[src/rtl/oled_digit_column_streamer_pkg.sv]
// Shared display types: 7-segment code, page count, glyph index widths, sequencer states.
// No logic; compile-time definitions only.
// No flow control; consumers apply their own.
package oled_digit_column_streamer_pkg;

    localparam int PAGES     = 4;
    localparam int GLYPH_X_W = 4;
    localparam int GLYPH_Y_W = 2;

    typedef struct packed {
        logic a;
        logic b;
        logic c;
        logic d;
        logic e;
        logic f;
        logic g;
    } seg_bits_t;

    // Named-segment view and raw 7-bit view of the same code.
    typedef union packed {
        seg_bits_t  seg;
        logic [6:0] individual;
    } Segments;

    typedef enum logic [1:0] {
        ST_IDLE  = 2'd0,
        ST_RUN   = 2'd1,
        ST_DRAIN = 2'd2
    } state_t;

endpackage

[src/rtl/oled_digit_column_streamer_scan_index_counter.sv]
// Nested col/digit/page scan counter with enable, synchronous clear and final-index flag.
// Latency: indices update one cycle after en; last is combinational from current indices.
// No backpressure of its own; caller gates en.
module oled_digit_column_streamer_scan_index_counter
    import oled_digit_column_streamer_pkg::*;
#(
    parameter int NUM_DIGITS = 4,
    parameter int CHAR_W     = 16,
    localparam int DIGIT_W   = (NUM_DIGITS > 1) ? $clog2(NUM_DIGITS) : 1
) (
    input  logic                 clk,
    input  logic                 rst_n,
    input  logic                 clear,
    input  logic                 en,
    output logic [GLYPH_X_W-1:0] col,
    output logic [DIGIT_W-1:0]   digit,
    output logic [GLYPH_Y_W-1:0] page,
    output logic                 last
);

    localparam logic [GLYPH_X_W-1:0] COL_LAST   = GLYPH_X_W'(CHAR_W - 1);
    localparam logic [DIGIT_W-1:0]   DIGIT_LAST = DIGIT_W'(NUM_DIGITS - 1);
    localparam logic [GLYPH_Y_W-1:0] PAGE_LAST  = GLYPH_Y_W'(PAGES - 1);

    logic col_wrap;
    logic digit_wrap;

    assign col_wrap   = (col == COL_LAST);
    assign digit_wrap = (digit == DIGIT_LAST);
    assign last       = col_wrap && digit_wrap && (page == PAGE_LAST);

    always_ff @(posedge clk or negedge rst_n) begin
        if (!rst_n) begin
            col   <= '0;
            digit <= '0;
            page  <= '0;
        end else if (clear) begin
            col   <= '0;
            digit <= '0;
            page  <= '0;
        end else if (en) begin
            col <= col_wrap ? '0 : col + 1'b1;
            if (col_wrap) begin
                digit <= digit_wrap ? '0 : digit + 1'b1;
                // Page wraps to 0 after the final index, leaving the scan ready for the next frame.
                if (digit_wrap) begin
                    page <= (page == PAGE_LAST) ? '0 : page + 1'b1;
                end
            end
        end
    end

endmodule

[src/rtl/oled_digit_column_streamer.sv]
// Scans page/digit/column over latched 7-seg codes and streams decoded pixel columns to the OLED.
// Latency: first byte valid two cycles after start; one byte per cycle while byte_ready holds.
// Backpressure: byte_valid && !byte_ready freezes byte_data/byte_valid and the scan indices.
module oled_digit_column_streamer
    import oled_digit_column_streamer_pkg::*;
#(
    parameter int NUM_DIGITS = 4,
    parameter int CHAR_W     = 16,
    localparam int DIGIT_W   = (NUM_DIGITS > 1) ? $clog2(NUM_DIGITS) : 1
) (
    input  logic                 clk,
    input  logic                 rst_n,
    input  logic                 start,
    input  Segments              digits_in [NUM_DIGITS],
    output logic                 busy,
    output logic                 done,
    output Segments              glyph_segments,
    output logic [GLYPH_X_W-1:0] glyph_x,
    output logic [GLYPH_Y_W-1:0] glyph_y,
    input  logic [7:0]           glyph_column,
    output logic [7:0]           byte_data,
    output logic                 byte_valid,
    input  logic                 byte_ready
);

    state_t              state;
    state_t              state_nxt;
    Segments             latched [NUM_DIGITS];
    logic [DIGIT_W-1:0]  digit;
    logic                last;
    logic                adv;
    logic                cnt_clear;
    logic                latch_en;
    logic                drain_hs;

    oled_digit_column_streamer_scan_index_counter #(
        .NUM_DIGITS (NUM_DIGITS),
        .CHAR_W     (CHAR_W)
    ) u_scan (
        .clk   (clk),
        .rst_n (rst_n),
        .clear (cnt_clear),
        .en    (adv),
        .col   (glyph_x),
        .digit (digit),
        .page  (glyph_y),
        .last  (last)
    );

    assign glyph_segments = latched[digit];
    assign busy           = (state != ST_IDLE);

    always_comb begin
        state_nxt = state;
        adv       = 1'b0;
        cnt_clear = 1'b0;
        latch_en  = 1'b0;
        drain_hs  = 1'b0;
        case (state)
            ST_IDLE: begin
                if (start) begin
                    state_nxt = ST_RUN;
                    cnt_clear = 1'b1;
                    latch_en  = 1'b1;
                end
            end
            ST_RUN: begin
                // Any handshake in RUN is also an advance, so the output slot never empties mid-frame.
                if (!byte_valid || byte_ready) begin
                    adv = 1'b1;
                    if (last) begin
                        state_nxt = ST_DRAIN;
                    end
                end
            end
            ST_DRAIN: begin
                if (byte_valid && byte_ready) begin
                    state_nxt = ST_IDLE;
                    drain_hs  = 1'b1;
                end
            end
            default: state_nxt = ST_IDLE;
        endcase
    end

    always_ff @(posedge clk or negedge rst_n) begin
        if (!rst_n) begin
            state <= ST_IDLE;
        end else begin
            state <= state_nxt;
        end
    end

    always_ff @(posedge clk or negedge rst_n) begin
        if (!rst_n) begin
            byte_data  <= '0;
            byte_valid <= 1'b0;
            done       <= 1'b0;
        end else begin
            done <= drain_hs;
            if (adv) begin
                byte_data  <= glyph_column;
                byte_valid <= 1'b1;
            end else if (drain_hs) begin
                byte_valid <= 1'b0;
            end
        end
    end

    always_ff @(posedge clk or negedge rst_n) begin
        if (!rst_n) begin
            for (int i = 0; i < NUM_DIGITS; i++) begin
                latched[i] <= '0;
            end
        end else if (latch_en) begin
            for (int i = 0; i < NUM_DIGITS; i++) begin
                latched[i] <= digits_in[i];
            end
        end
    end

endmodule

[config.mk]
export PLATFORM = ihp-sg13g2
export DESIGN_NAME = oled_digit_column_streamer
export DESIGN_NICKNAME = d
export VERILOG_FILES = /design/src/rtl/oled_digit_column_streamer_pkg.sv /design/src/rtl/oled_digit_column_streamer_scan_index_counter.sv /design/src/rtl/oled_digit_column_streamer.sv
export SDC_FILE = /design/constraint.sdc
export NUM_CORES = 1
export LEC_CHECK = 0
export ABC_CLOCK_PERIOD_IN_PS = 1000
export BUFFER_PORTS_ARGS = -buffer_cell sg13g2_buf_2
export CELL_PAD_IN_SITES_DETAIL_PLACEMENT = 0
export CELL_PAD_IN_SITES_GLOBAL_PLACEMENT = 1
export CORE_MARGIN = 22
export CORE_UTILIZATION = 30
export DETAILED_ROUTE_END_ITERATION = 16
export PLACE_DENSITY = 0.67
export SLEW_MARGIN = 20
export SYNTH_ARGS = -nofsm -noshare
export SYNTH_HDL_FRONTEND = slang
export SYNTH_SLANG_ARGS = --single-unit
[constraint.sdc]
create_clock -name clk -period 1 [get_ports clk]
set_clock_uncertainty 0.05 [all_clocks]
set_input_delay 0.05 -clock clk [delete_from_list [all_inputs] [get_ports clk]]
set_output_delay 0.05 -clock clk [all_outputs]
set_load 0.01 [all_outputs]
==> results of run 1 <==
[state kept, by name, summed over array words and instances, names as in the netlist]
register,count
u_scan.digit,2
byte_data,8
byte_valid,1
done,1
state,2
latched,28
u_scan.col,4
u_scan.page,2
[cell usage in the layout (no fill, tap or decap), types with 3 or more instances in the layout]
master | netlist | final
buf_2 | 0 | 65
dfrbpq_1 | 48 | 46
dlygate4sd3_1 | 0 | 37
mux2_1 | 29 | 29
buf_1 | 0 | 15
buf_4 | 0 | 12
buf_8 | 6 | 9
mux2_2 | 8 | 8
mux4_1 | 7 | 7
nor2_1 | 6 | 6
nand2_1 | 5 | 5
nand3_1 | 5 | 5
o21ai_1 | 4 | 4
inv_1 | 3 | 3
nor2b_2 | 2 | 3
nand4_1 | 3 | 3
xnor2_1 | 3 | 3
[routing by layer]
metal | track usage | part of all wire | vias up
Metal1 | - | - | 837
Metal2 | 0.1130 | 0.55 | 682
Metal3 | 0.06814 | 0.45 | 14
Metal4 | 0 | 0.0048 | 0
Metal5 | 0 | 0 | -
[cells in the mapped netlist (3+ instances only)]
cell type | count | area share
and2_1 | 3 | 0.0069
buf_8 | 6 | 0.036
dfrbpq_1 | 48 | 0.59
inv_1 | 3 | 0.0041
mux2_1 | 29 | 0.13
mux2_2 | 8 | 0.040
mux4_1 | 7 | 0.067
nand2_1 | 5 | 0.0092
nand3_1 | 5 | 0.011
nand4_1 | 3 | 0.0082
nor2_1 | 6 | 0.011
nor2b_1 | 3 | 0.0069
o21ai_1 | 4 | 0.0092
xnor2_1 | 3 | 0.011
[critical path, cell delays in order, from the launching register on]
cell,delay [ps]
dfrbpq_2,230
buf_8,100
mux4_1,230
buf_2,90
[final timing paths]
path / from / endpoint / slack [ps] / cells after the start
setup / recovery: u_scan.digit[0] / glyph_segments[5] / 20 / 3
hold / removal: rst_n / state[0] / 10 / 1
setup reg to reg: u_scan.digit[0] / state[0] / 50 / 5
hold reg to reg: latched[18] / latched[18] / 270 / 1
max in group asynchronous: rst_n / latched[8] / 580 / 2
min in group clk: start / u_scan.page[1] / 100 / 4
[area by class of cell]
type | count | area (um2)
Sequential cell | 48 | 2355
Timing Repair Buffer | 129 | 1559
Clock buffer | 9 | 130.6
Multi-Input combinational cell | 90 | 1412
Inverter | 3 | 16.33
Fill cell | 789 | 7537
[cell families after synthesis]
kind of cell              count (synthesis)
and+or+nand+nor                          36
xor gates and xnor gates                  4
AOI/OAI and AO/OA                         6
buffers and inverters                    10
muxes                                    44
DFF                                      48
[report_power, final]
| group | total (mW) | switching, mW | internal (mW) |
|---|---|---|---|
| Sequential | 3.52 | 0.214 | 3.31 |
| Clock | 0.734 | 0.403 | 0.331 |
| Combinational | 1.26 | 0.416 | 0.846 |
| Total | 5.52 | 1.03 | 4.48 |
[repair_timing]
action / in CTS / in global routing
resized for setup: 7 / 7
endpoints found under the setup margin: 10 / 23
hold buffers: 37 / 0
setup buffers: 1 / 1
endpoints found under the hold margin: 37 / 0
pin swaps: 0 / 2
[per-stage QoR]
step,utilization,setup TNS [ps]
floorplan,-,0
global placement,0.3580,0
detailed placement,0.3580,0
CTS,0.4166,-3.796
global route,0.4206,-344.9
finish,0.4206,0
==> impl_metrics.prom, run 1 <==
# TYPE chip_impl_metric gauge
chip_impl_metric{name="detail-route-antenna-nets",unit=""} 0
chip_impl_metric{name="final_worst_path_period_share",unit=""} 0.9809
chip_impl_metric{name="area_growth_syn_to_layout",unit="%"} 38.16
chip_impl_metric{name="globalRoute.totalOverflow",unit=""} 0
chip_impl_metric{name="yosysSeqAreaShare",unit=""} 0.5937
chip_impl_metric{name="arrival",unit="ps"} 880
chip_impl_metric{name="drv_slew",unit=""} 0
chip_impl_metric{name="routability_congestion_estimate",unit=""} 0.5207
chip_impl_metric{name="ys_warn_count",unit=""} 1
chip_impl_info{name="run_status",value="finished, final reports clean"} 1
chip_impl_info{name="timing.hold.worst.class",value="in2async"} 1
chip_impl_metric{name="die-height",unit="um"} 158.9
chip_impl_info{name="cts_tree",value="built"} 1
chip_impl_metric{name="metal4_wirelength",unit="um"} 37
chip_impl_metric{name="track_usage",unit=""} 0.04394
chip_impl_metric{name="final.setup.worst_slack",unit="ps"} 19.10
chip_impl_metric{name="nNetsFinal",unit=""} 321
chip_impl_metric{name="grt_pass1_vias",unit=""} 1805
chip_impl_metric{name="drv_fanout",unit=""} 0
chip_impl_metric{name="report.final.hold_viol_count",unit=""} 0
chip_impl_metric{name="grt_first_pass_wirelength",unit="um"} 12100
chip_impl_metric{name="cap_viol_max_count",unit=""} 0
chip_impl_info{name="setup.worst_path.start_class",value="flip-flop"} 1
chip_impl_metric{name="synth_simple_gate_area_frac",unit=""} 0.08383
chip_impl_metric{name="largest_net_degree_at_the_start_of_global_routing",unit=""} 9
chip_impl_metric{name="synth_compound_gate_area_share",unit=""} 0.01603
chip_impl_metric{name="final.min_clock_period",unit="ps"} 980.9
chip_impl_metric{name="num_io_pins",unit=""} 64
chip_impl_metric{name="worst_setup_hold_path_clk_slew",unit="ps"} 50
chip_impl_metric{name="floorplan.rows",unit=""} 30
chip_impl_metric{name="core_area",unit="mm2"} 0.01301
chip_impl_metric{name="synth_seq_cells",unit=""} 48
chip_impl_metric{name="max_slew_margin",unit=""} 0.9084
chip_impl_metric{name="wl_metal2",unit="um"} 4247
chip_impl_metric{name="power.static_leakage",unit="nW"} 513.1
chip_impl_metric{name="syn-instance-count",unit=""} 148
chip_impl_info{name="clk_root_buffer_cell",value="buf_4"} 1
chip_impl_metric{name="post_synth_mux_area_share",unit=""} 0.2405
chip_impl_metric{name="hpwlAfterDp",unit="um"} 5950
chip_impl_metric{name="final_layout_size_suffix_gt1_frac",unit=""} 0.3728
chip_impl_metric{name="mean_cell_area_of_the_mapped_netlist",unit="um2"} 26.76
chip_impl_metric{name="syn-num-nets",unit=""} 188
chip_impl_metric{name="final-setup-viol-count",unit=""} 0
chip_impl_metric{name="finish.instance_area",unit="mm2"} 0.005472
chip_impl_metric{name="cts.htree.levels",unit=""} 3
chip_impl_metric{name="antenna-diode-count",unit=""} 0
chip_impl_metric{name="worstMarginPinSlew",unit="ps"} 229.7
chip_impl_metric{name="antenna_found_initial",unit=""} 0
chip_impl_metric{name="post_synth_xor_area_fraction",unit=""} 0.01466
chip_impl_metric{name="synth.lib_cells_used.distinct",unit=""} 26
chip_impl_metric{name="peakVddDrop",unit="mV"} 9.897
chip_impl_metric{name="die_outline_area",unit="mm2"} 0.02525
chip_impl_metric{name="vias_per_cell",unit=""} 5.495
chip_impl_metric{name="initial_utilization",unit=""} 0.3045
chip_impl_metric{name="cts_buffers",unit=""} 9
chip_impl_metric{name="syn_area",unit="mm2"} 0.003961
chip_impl_info{name="dominantRegCellSynth",value="dfrbpq_1"} 1
chip_impl_metric{name="required",unit="ps"} 900
chip_impl_metric{name="die_width",unit="um"} 158.9
chip_impl_metric{name="buffer_ports.inserted",unit=""} 63
chip_impl_metric{name="pre_cts_slack",unit="ps"} 8.173
chip_impl_info{name="synth_comb_area_leader",value="multiplexers"} 1
chip_impl_metric{name="clock_latency",unit="ps"} 230
chip_impl_metric{name="fmax",unit="MHz"} 1019
chip_impl_info{name="cp-end-kind",value="primary output"} 1
chip_impl_info{name="path_class",value="reg2out"} 1
chip_impl_metric{name="remaining_drc_errors",unit=""} 0
chip_impl_metric{name="placed_area",unit="mm2"} 0.004658
chip_impl_metric{name="metal3_wirelength",unit="um"} 3453
chip_impl_metric{name="finish.cell_count_without_fillers",unit=""} 279
chip_impl_metric{name="fin_total_pwr",unit="mW"} 5.516
chip_impl_metric{name="max-clock-path-buffers",unit=""} 2
chip_impl_metric{name="clock-sinks",unit=""} 48
chip_impl_metric{name="post_drt_wl_per_cell",unit="um"} 27.74
chip_impl_metric{name="routed_wire_length",unit="um"} 7739
chip_impl_metric{name="hold_ws",unit="ps"} 13.99
chip_impl_metric{name="detail_route.first_pass.iterations",unit=""} 4
chip_impl_metric{name="nWellTaps",unit=""} 0
chip_impl_info{name="rsz0062_at_grt",value="yes"} 1
chip_impl_metric{name="detailedRoute.firstIterationViolations",unit=""} 30
chip_impl_metric{name="crit_fanout",unit=""} 4
chip_impl_metric{name="powerDensity",unit="mW/mm2"} 1008
chip_impl_metric{name="number_of_cells_after_detailed_placement",unit=""} 231
chip_impl_metric{name="num_vias",unit=""} 1533
Power figures use the tool's default switching activity.
==> run 2, diff against run 1 <==
- PLACE_DENSITY: 0.67 -> 0.68
- SYNTH_HIERARCHICAL: not set -> 1
==> impl_metrics.prom, run 2 <==
# TYPE chip_impl_metric gauge
chip_impl_metric{name="synth_seq_cells",unit=""} 48
chip_impl_metric{name="drv_slew",unit=""} 0
chip_impl_metric{name="max-clock-path-buffers",unit=""} 2
chip_impl_metric{name="floorplan.rows",unit=""} 29
chip_impl_metric{name="globalRoute.totalOverflow",unit=""} 0
chip_impl_metric{name="yosysTopAreaCellShare",unit=""} 0.6133
chip_impl_metric{name="yosysSeqAreaShare",unit=""} 0.6133
chip_impl_metric{name="final.setup.tns",unit="ps"} 0
chip_impl_info{name="critical_path.reg2reg.startpoint",value="state[1]"} 1
chip_impl_info{name="reg2reg_to",value="u_scan/digit[0]"} 1
chip_impl_metric{name="final_worst_path_period_share",unit=""} 0.9980
chip_impl_metric{name="syn_area",unit="mm2"} 0.003834
chip_impl_metric{name="timing.reg2reg.setup_slack",unit="ps"} 2
chip_impl_metric{name="fill_cells",unit=""} 718
chip_impl_metric{name="nWellTaps",unit=""} 0
chip_impl_info{name="largestRegisters",value="latched (28), byte_data (8), u_scan/col (4)"} 1
chip_impl_metric{name="buffer_ports.inserted",unit=""} 63
chip_impl_info{name="synth_area_leaders",value="dfrbpq_1, mux2_1, mux4_1"} 1
chip_impl_metric{name="crit_fanout",unit=""} 8
chip_impl_metric{name="grt_pass1_vias",unit=""} 1794
chip_impl_metric{name="ys_warn_count",unit=""} 4
chip_impl_metric{name="clock_latency",unit="ps"} 230
chip_impl_metric{name="required",unit="ps"} 1060
chip_impl_metric{name="routability_congestion_estimate",unit=""} 0.4897
chip_impl_info{name="cell_with_the_most_instances_after_synthesis",value="dfrbpq_1"} 1
chip_impl_metric{name="arrival",unit="ps"} 1060
chip_impl_metric{name="final.setup.worst_slack",unit="ps"} 1.992
chip_impl_metric{name="finish.cell_count_without_fillers",unit=""} 286
chip_impl_metric{name="worstMarginPinSlew",unit="ps"} 238.5
chip_impl_info{name="cp-end-kind",value="flip-flop"} 1
chip_impl_metric{name="syn-instance-count",unit=""} 147
chip_impl_metric{name="num_io_pins",unit=""} 64
chip_impl_info{name="rsz0062_at_grt",value="yes"} 1
chip_impl_metric{name="routed_wire_length",unit="um"} 7815
chip_impl_metric{name="final.min_clock_period",unit="ps"} 998.0
chip_impl_metric{name="reg2regPathDepth",unit=""} 6
chip_impl_metric{name="largest_net_degree_at_the_start_of_global_routing",unit=""} 9
chip_impl_metric{name="grt_first_pass_wirelength",unit="um"} 11870
chip_impl_metric{name="mean_cell_area_of_the_mapped_netlist",unit="um2"} 26.08
chip_impl_metric{name="num_vias",unit=""} 1525
chip_impl_metric{name="pre_cts_slack",unit="ps"} -11.25
chip_impl_info{name="top_register",value="latched"} 1
chip_impl_metric{name="final_layout_size_suffix_gt1_frac",unit=""} 0.3252
chip_impl_info{name="timing.hold.worst.class",value="in2async"} 1
chip_impl_metric{name="power.static_leakage",unit="nW"} 475.5
chip_impl_info{name="setup.worst_path.start_class",value="flip-flop"} 1
chip_impl_metric{name="detailedRoute.firstIterationViolations",unit=""} 43
chip_impl_info{name="dominantRegCellSynth",value="dfrbpq_1"} 1
chip_impl_metric{name="detail-route-antenna-nets",unit=""} 0
chip_impl_metric{name="detail_route.first_pass.iterations",unit=""} 4
chip_impl_metric{name="largest_register_ffs",unit=""} 28
chip_impl_metric{name="synth.lib_cells_used.distinct",unit=""} 23
chip_impl_metric{name="remaining_drc_errors",unit=""} 0
chip_impl_metric{name="peakVddDrop",unit="mV"} 6.735
chip_impl_metric{name="metal3_wirelength",unit="um"} 3596
chip_impl_info{name="synth.largest_area_cell",value="dfrbpq_1"} 1
chip_impl_metric{name="die_outline_area",unit="mm2"} 0.02466
chip_impl_metric{name="cts_buffers",unit=""} 9
chip_impl_info{name="path_class",value="reg2reg"} 1
chip_impl_info{name="worstSetupEndpoint",value="u_scan/digit[0]"} 1
chip_impl_info{name="cts_tree",value="built"} 1
chip_impl_metric{name="syn-num-nets",unit=""} 187
chip_impl_metric{name="nNetsFinal",unit=""} 321
chip_impl_info{name="most-common-layout-cells",value="buf_2, dfrbpq_1, dlygate4sd3_1"} 1
chip_impl_metric{name="powerDensity",unit="mW/mm2"} 924.9
chip_impl_metric{name="wl_metal2",unit="um"} 4107
chip_impl_info{name="final_common_cell",value="buf_2"} 1
chip_impl_metric{name="initial_utilization",unit=""} 0.3101
chip_impl_metric{name="die-height",unit="um"} 157.0
chip_impl_metric{name="area_growth_syn_to_layout",unit="%"} 42.55
chip_impl_metric{name="hpwlAfterDp",unit="um"} 5753
chip_impl_metric{name="final-setup-viol-count",unit=""} 0
chip_impl_info{name="clk_root_buffer_cell",value="buf_4"} 1
chip_impl_info{name="route.top_layer_used",value="Metal4"} 1
chip_impl_metric{name="report.final.hold_viol_count",unit=""} 0
chip_impl_metric{name="metal4_wirelength",unit="um"} 112
chip_impl_metric{name="max_slew_margin",unit=""} 0.9049
chip_impl_metric{name="clock-sinks",unit=""} 48
chip_impl_metric{name="worst_setup_hold_path_clk_slew",unit="ps"} 50
chip_impl_metric{name="track_usage",unit=""} 0.04523
chip_impl_metric{name="post_drt_wl_per_cell",unit="um"} 27.33
chip_impl_metric{name="antenna_found_initial",unit=""} 0
chip_impl_metric{name="die_width",unit="um"} 157.0
chip_impl_metric{name="core_area",unit="mm2"} 0.01237
chip_impl_metric{name="drv_fanout",unit=""} 0
chip_impl_metric{name="number_of_cells_after_detailed_placement",unit=""} 229
chip_impl_metric{name="cts.htree.levels",unit=""} 3
chip_impl_metric{name="cap_viol_max_count",unit=""} 0
chip_impl_info{name="run_status",value="finished, final reports clean"} 1
chip_impl_info{name="worstSetupStartpoint",value="state[1]"} 1
chip_impl_info{name="synth.cells.most_frequent",value="dfrbpq_1, mux2_1, mux4_1"} 1
chip_impl_metric{name="antenna-diode-count",unit=""} 0
chip_impl_metric{name="vias_per_cell",unit=""} 5.332
chip_impl_metric{name="fmax",unit="MHz"} 1002
[run 2: cell count changes after synthesis, moves of 3 or more]
cell	change
and2_1	-3
a21oi_1	+6
mux2_1	+7
or3_1	+4
buf_8	-4
mux2_2	-8
nand3_1	-3
[run 2: logic make-up (layout without fill, tap and decap cells)]
group | count (synthesis) | in the layout | share of synthesized area
flops | 48 | 48 | 0.6133
mux | 43 | 43 | 0.2399
simple gates | 30 | 30 | 0.07336
compound gates | 11 | 11 | 0.02603
buf+inv | 11 | 150 | 0.03218
xor+xnor | 4 | 4 | 0.01514
[run 2: worst min path at each step]
stage	slack, ps	end	depth (start not counted)
4_1_cts	20	done	1
5_1_grt	10	done	1
3_3_place_gp	190	state[0]	3
3_5_place_dp	190	byte_data[1]	2
6_report	30	u_scan/digit[1]	1
2_1_floorplan	100	byte_data[0]	0
[run 2: worst max-delay path, stage by stage, from the launching register on]
cell and delay [ps]:
dfrbpq_2 190, nand2b_1 100, nor2b_2 70, nand4_1 130, buf_4 130, or3_1 140
a21oi_2 60
[run 2: per-stage QoR]
stage / power (mW) / cell area, um2 / hold slack, ps / utilization
detailed placement: 4.124 / 4598 / 191.1 / 0.3718
global placement: 4.119 / 4598 / 187.5 / 0.3718
CTS: 5.095 / 5436 / 19.15 / 0.4396
global route: 5.271 / 5465 / 12.20 / 0.4420
floorplan: 3.673 / 3857 / 97.01 / -
finish: 5.055 / 5465 / 32.48 / 0.4420
[run 2: routing by layer]
metal,GRT usage,vias up
Metal1,-,849
Metal2,0.1111,666
Metal3,0.07302,10
Metal4,0.001522,0
Metal5,0,-
[run 2: repair_timing]
item,4_1_cts,5_1_grt
hold endpoints to repair,39,0
resized for setup,4,5
endpoints found under the setup margin,16,23
pin swaps,1,0
hold buffers,38,0
setup buffers,2,1
[run 2: cell type report]
cell class	count	area, um2	share of cell area
flip-flops and latches	48	2361	0.4319
multi-input cells	88	1372	0.2510
repair buffers	130	1528	0.2795
clock buffers	16	181.4	0.03320
inverters	4	23.59	0.004316
[run 2: where the power goes]
group,internal (mW),switching [mW]
Combinational,0.710,0.443
Sequential,2.93,0.133
Clock,0.409,0.429
Total,4.05,1.00
==> run 3, diff against run 2 <==
- CELL_PAD_IN_SITES_DETAIL_PLACEMENT: 0 -> 1
==> impl_metrics.prom, run 3 (synthesis results as in run 2) <==
# TYPE chip_impl_metric gauge
chip_impl_info{name="run_status",value="finished, final reports clean"} 1
chip_impl_metric{name="die_width",unit="um"} 157.0
chip_impl_metric{name="num_io_pins",unit=""} 64
chip_impl_metric{name="powerDensity",unit="mW/mm2"} 932.4
chip_impl_metric{name="power.static_leakage",unit="nW"} 450.6
chip_impl_metric{name="worstMarginPinSlew",unit="ps"} 233.1
chip_impl_metric{name="max-clock-path-buffers",unit=""} 2
chip_impl_metric{name="metal4_wirelength",unit="um"} 126
chip_impl_metric{name="hpwlAfterDp",unit="um"} 6097
chip_impl_metric{name="finish.instance_area",unit="mm2"} 0.005498
chip_impl_metric{name="post_drt_wl_per_cell",unit="um"} 29.93
chip_impl_metric{name="detail-route-antenna-nets",unit=""} 0
chip_impl_metric{name="crit_path_max_incr_delay",unit="ps"} 190
chip_impl_metric{name="wl_metal2",unit="um"} 4740
chip_impl_metric{name="required",unit="ps"} 1060
chip_impl_metric{name="area_growth_syn_to_layout",unit="%"} 43.40
chip_impl_metric{name="clock_latency",unit="ps"} 230
chip_impl_metric{name="detail_route.first_pass.iterations",unit=""} 4
chip_impl_info{name="rsz0062_at_grt",value="yes"} 1
chip_impl_metric{name="remaining_drc_errors",unit=""} 0
chip_impl_metric{name="detailedRoute.firstIterationViolations",unit=""} 25
chip_impl_metric{name="antenna_found_initial",unit=""} 0
chip_impl_metric{name="vias_per_cell",unit=""} 5.514
chip_impl_metric{name="initial_utilization",unit=""} 0.3101
chip_impl_metric{name="finish.utilization",unit=""} 0.4446
chip_impl_metric{name="largest_net_degree_at_the_start_of_global_routing",unit=""} 9
chip_impl_metric{name="antenna-diode-count",unit=""} 0
chip_impl_info{name="clk_root_buffer_cell",value="buf_4"} 1
chip_impl_metric{name="grt_first_pass_wirelength",unit="um"} 13100
chip_impl_metric{name="globalRoute.totalOverflow",unit=""} 0
chip_impl_metric{name="routed_wire_length",unit="um"} 8619
chip_impl_metric{name="final_layout_size_suffix_gt1_frac",unit=""} 0.3194
chip_impl_info{name="timing.hold.worst.class",value="in2async"} 1
chip_impl_metric{name="grt_pass1_vias",unit=""} 1848
chip_impl_info{name="most-common-layout-cells",value="buf_2, dfrbpq_1, dlygate4sd3_1"} 1
chip_impl_metric{name="routability_congestion_estimate",unit=""} 0.4897
chip_impl_metric{name="nWellTaps",unit=""} 0
chip_impl_metric{name="drv_slew",unit=""} 0
chip_impl_metric{name="metal3_wirelength",unit="um"} 3752
chip_impl_info{name="final_common_cell",value="buf_2"} 1
chip_impl_metric{name="die-height",unit="um"} 157.0
chip_impl_metric{name="final.min_clock_period",unit="ps"} 998.7
chip_impl_metric{name="hold_ws",unit="ps"} 27.93
chip_impl_metric{name="die_outline_area",unit="mm2"} 0.02466
chip_impl_metric{name="final_worst_path_period_share",unit=""} 0.9987
chip_impl_metric{name="buffer_ports.inserted",unit=""} 63
chip_impl_metric{name="final.setup.worst_slack",unit="ps"} 1.325
chip_impl_metric{name="fin_total_pwr",unit="mW"} 5.126
chip_impl_metric{name="peakVddDrop",unit="mV"} 6.951
chip_impl_info{name="cts_tree",value="built"} 1
chip_impl_metric{name="worst_setup_hold_path_clk_slew",unit="ps"} 50
chip_impl_metric{name="cap_viol_max_count",unit=""} 0
chip_impl_metric{name="final-setup-viol-count",unit=""} 0
chip_impl_metric{name="drv_fanout",unit=""} 0
chip_impl_metric{name="report.final.hold_viol_count",unit=""} 0
chip_impl_metric{name="fmax",unit="MHz"} 1001
chip_impl_metric{name="num_vias",unit=""} 1588
chip_impl_info{name="top_register",value="latched"} 1
chip_impl_metric{name="crit_fanout",unit=""} 8
chip_impl_metric{name="floorplan.rows",unit=""} 29
chip_impl_info{name="path_class",value="reg2reg"} 1
chip_impl_info{name="cpLargestDelayFamily",value="simple AND/OR/NAND/NOR gates"} 1
chip_impl_metric{name="cts_buffers",unit=""} 9
chip_impl_info{name="timing.critical_path.cells",value="nand2b_1, nor2b_2, nand4_1, buf_4, or3_1, a21oi_1"} 1
chip_impl_metric{name="cts.htree.levels",unit=""} 3
chip_impl_metric{name="track_usage",unit=""} 0.04955
chip_impl_info{name="setup.worst_path.start_class",value="flip-flop"} 1
chip_impl_metric{name="pre_cts_slack",unit="ps"} -26.19
chip_impl_metric{name="worstPathBufferInverterCount",unit=""} 1
chip_impl_metric{name="nNetsFinal",unit=""} 323
chip_impl_metric{name="core_area",unit="mm2"} 0.01237
chip_impl_metric{name="largest_register_ffs",unit=""} 28
chip_impl_metric{name="arrival",unit="ps"} 1060
chip_impl_metric{name="clock-sinks",unit=""} 48
chip_impl_info{name="crit_path_top_delay_cell",value="dfrbpq_2"} 1
chip_impl_metric{name="placed_area",unit="mm2"} 0.004598
chip_impl_info{name="cp-end-kind",value="flip-flop"} 1
chip_impl_metric{name="max_slew_margin",unit=""} 0.9070
chip_impl_info{name="largestRegisters",value="latched (28), byte_data (8), u_scan/col (4)"} 1
==> run 3: changes by cell type in the layout (fill, tap and decap cells not counted) <==
cell    previous run  this run
inv_2              1         0
buf_8              6         5
inv_1              3         4
nor2_1             5         6
buf_16             0         1
buf_2             66        67
buf_1             24        25
nor2_2             1         0
==> run 3: report_power, final <==
group	internal, mW	total (mW)	switching, mW
clock network	0.410	0.853	0.443
logic	0.744	1.20	0.457
registers	2.93	3.07	0.143
==> run 3: per-layer routing <==
layer	up-vias	global-route usage	part of all wire
Metal3	12	0.07590	0.44
Metal1	856	-	-
Metal4	0	0.002664	0.015
Metal5	-	0	0
Metal2	720	0.1262	0.55
==> run 3: final timing paths <==
| path | start | endpoint | slack (ps) | depth (start not counted) |
|---|---|---|---|---|
| setup / recovery | state[1] | u_scan/digit[0] | 1 | 6 |
| hold / removal | rst_n | done | 30 | 1 |
| setup reg to reg | state[1] | u_scan/digit[0] | 1 | 6 |
| hold reg to reg | byte_data[6] | byte_data[6] | 270 | 1 |
| max in group asynchronous | rst_n | byte_data[1] | 570 | 2 |
| min in group clk | byte_ready | state[1] | 140 | 5 |
==> run 3: area by class of cell <==
type | instances | area (um2)
fillers | 796 | 6868
flip-flops and latches | 48 | 2361
repair buffers | 132 | 1566
multi-input cells | 88 | 1368
clock buffers | 16 | 181.4
inverters | 4 | 21.77
==> run 3: stage by stage <==
| step | setup TNS (ps) | cells |
|---|---|---|
| finish | 0 | 288 |
| global placement | 0 | 229 |
| detailed placement | -36.17 | 229 |
| global route | -300.5 | 288 |
| floorplan | -86.10 | 147 |
| CTS | 0 | 286 |
==> run 3: timing repair <==
| action | in CTS | in global routing |
|---|---|---|
| gates resized for setup | 3 | 6 |
| endpoints found under the setup margin | 14 | 21 |
| hold buffers | 38 | 0 |
| hold endpoints to repair | 39 | 0 |
| setup buffers | 3 | 2 |
==> run 3: worst reg2reg max path, stage delays in order, from the launching register on <==
cell      delay, ps
dfrbpq_2        190
nand2b_1        100
nor2b_2          70
nand4_1         130
buf_4           130
or3_1           130
a21oi_1          70
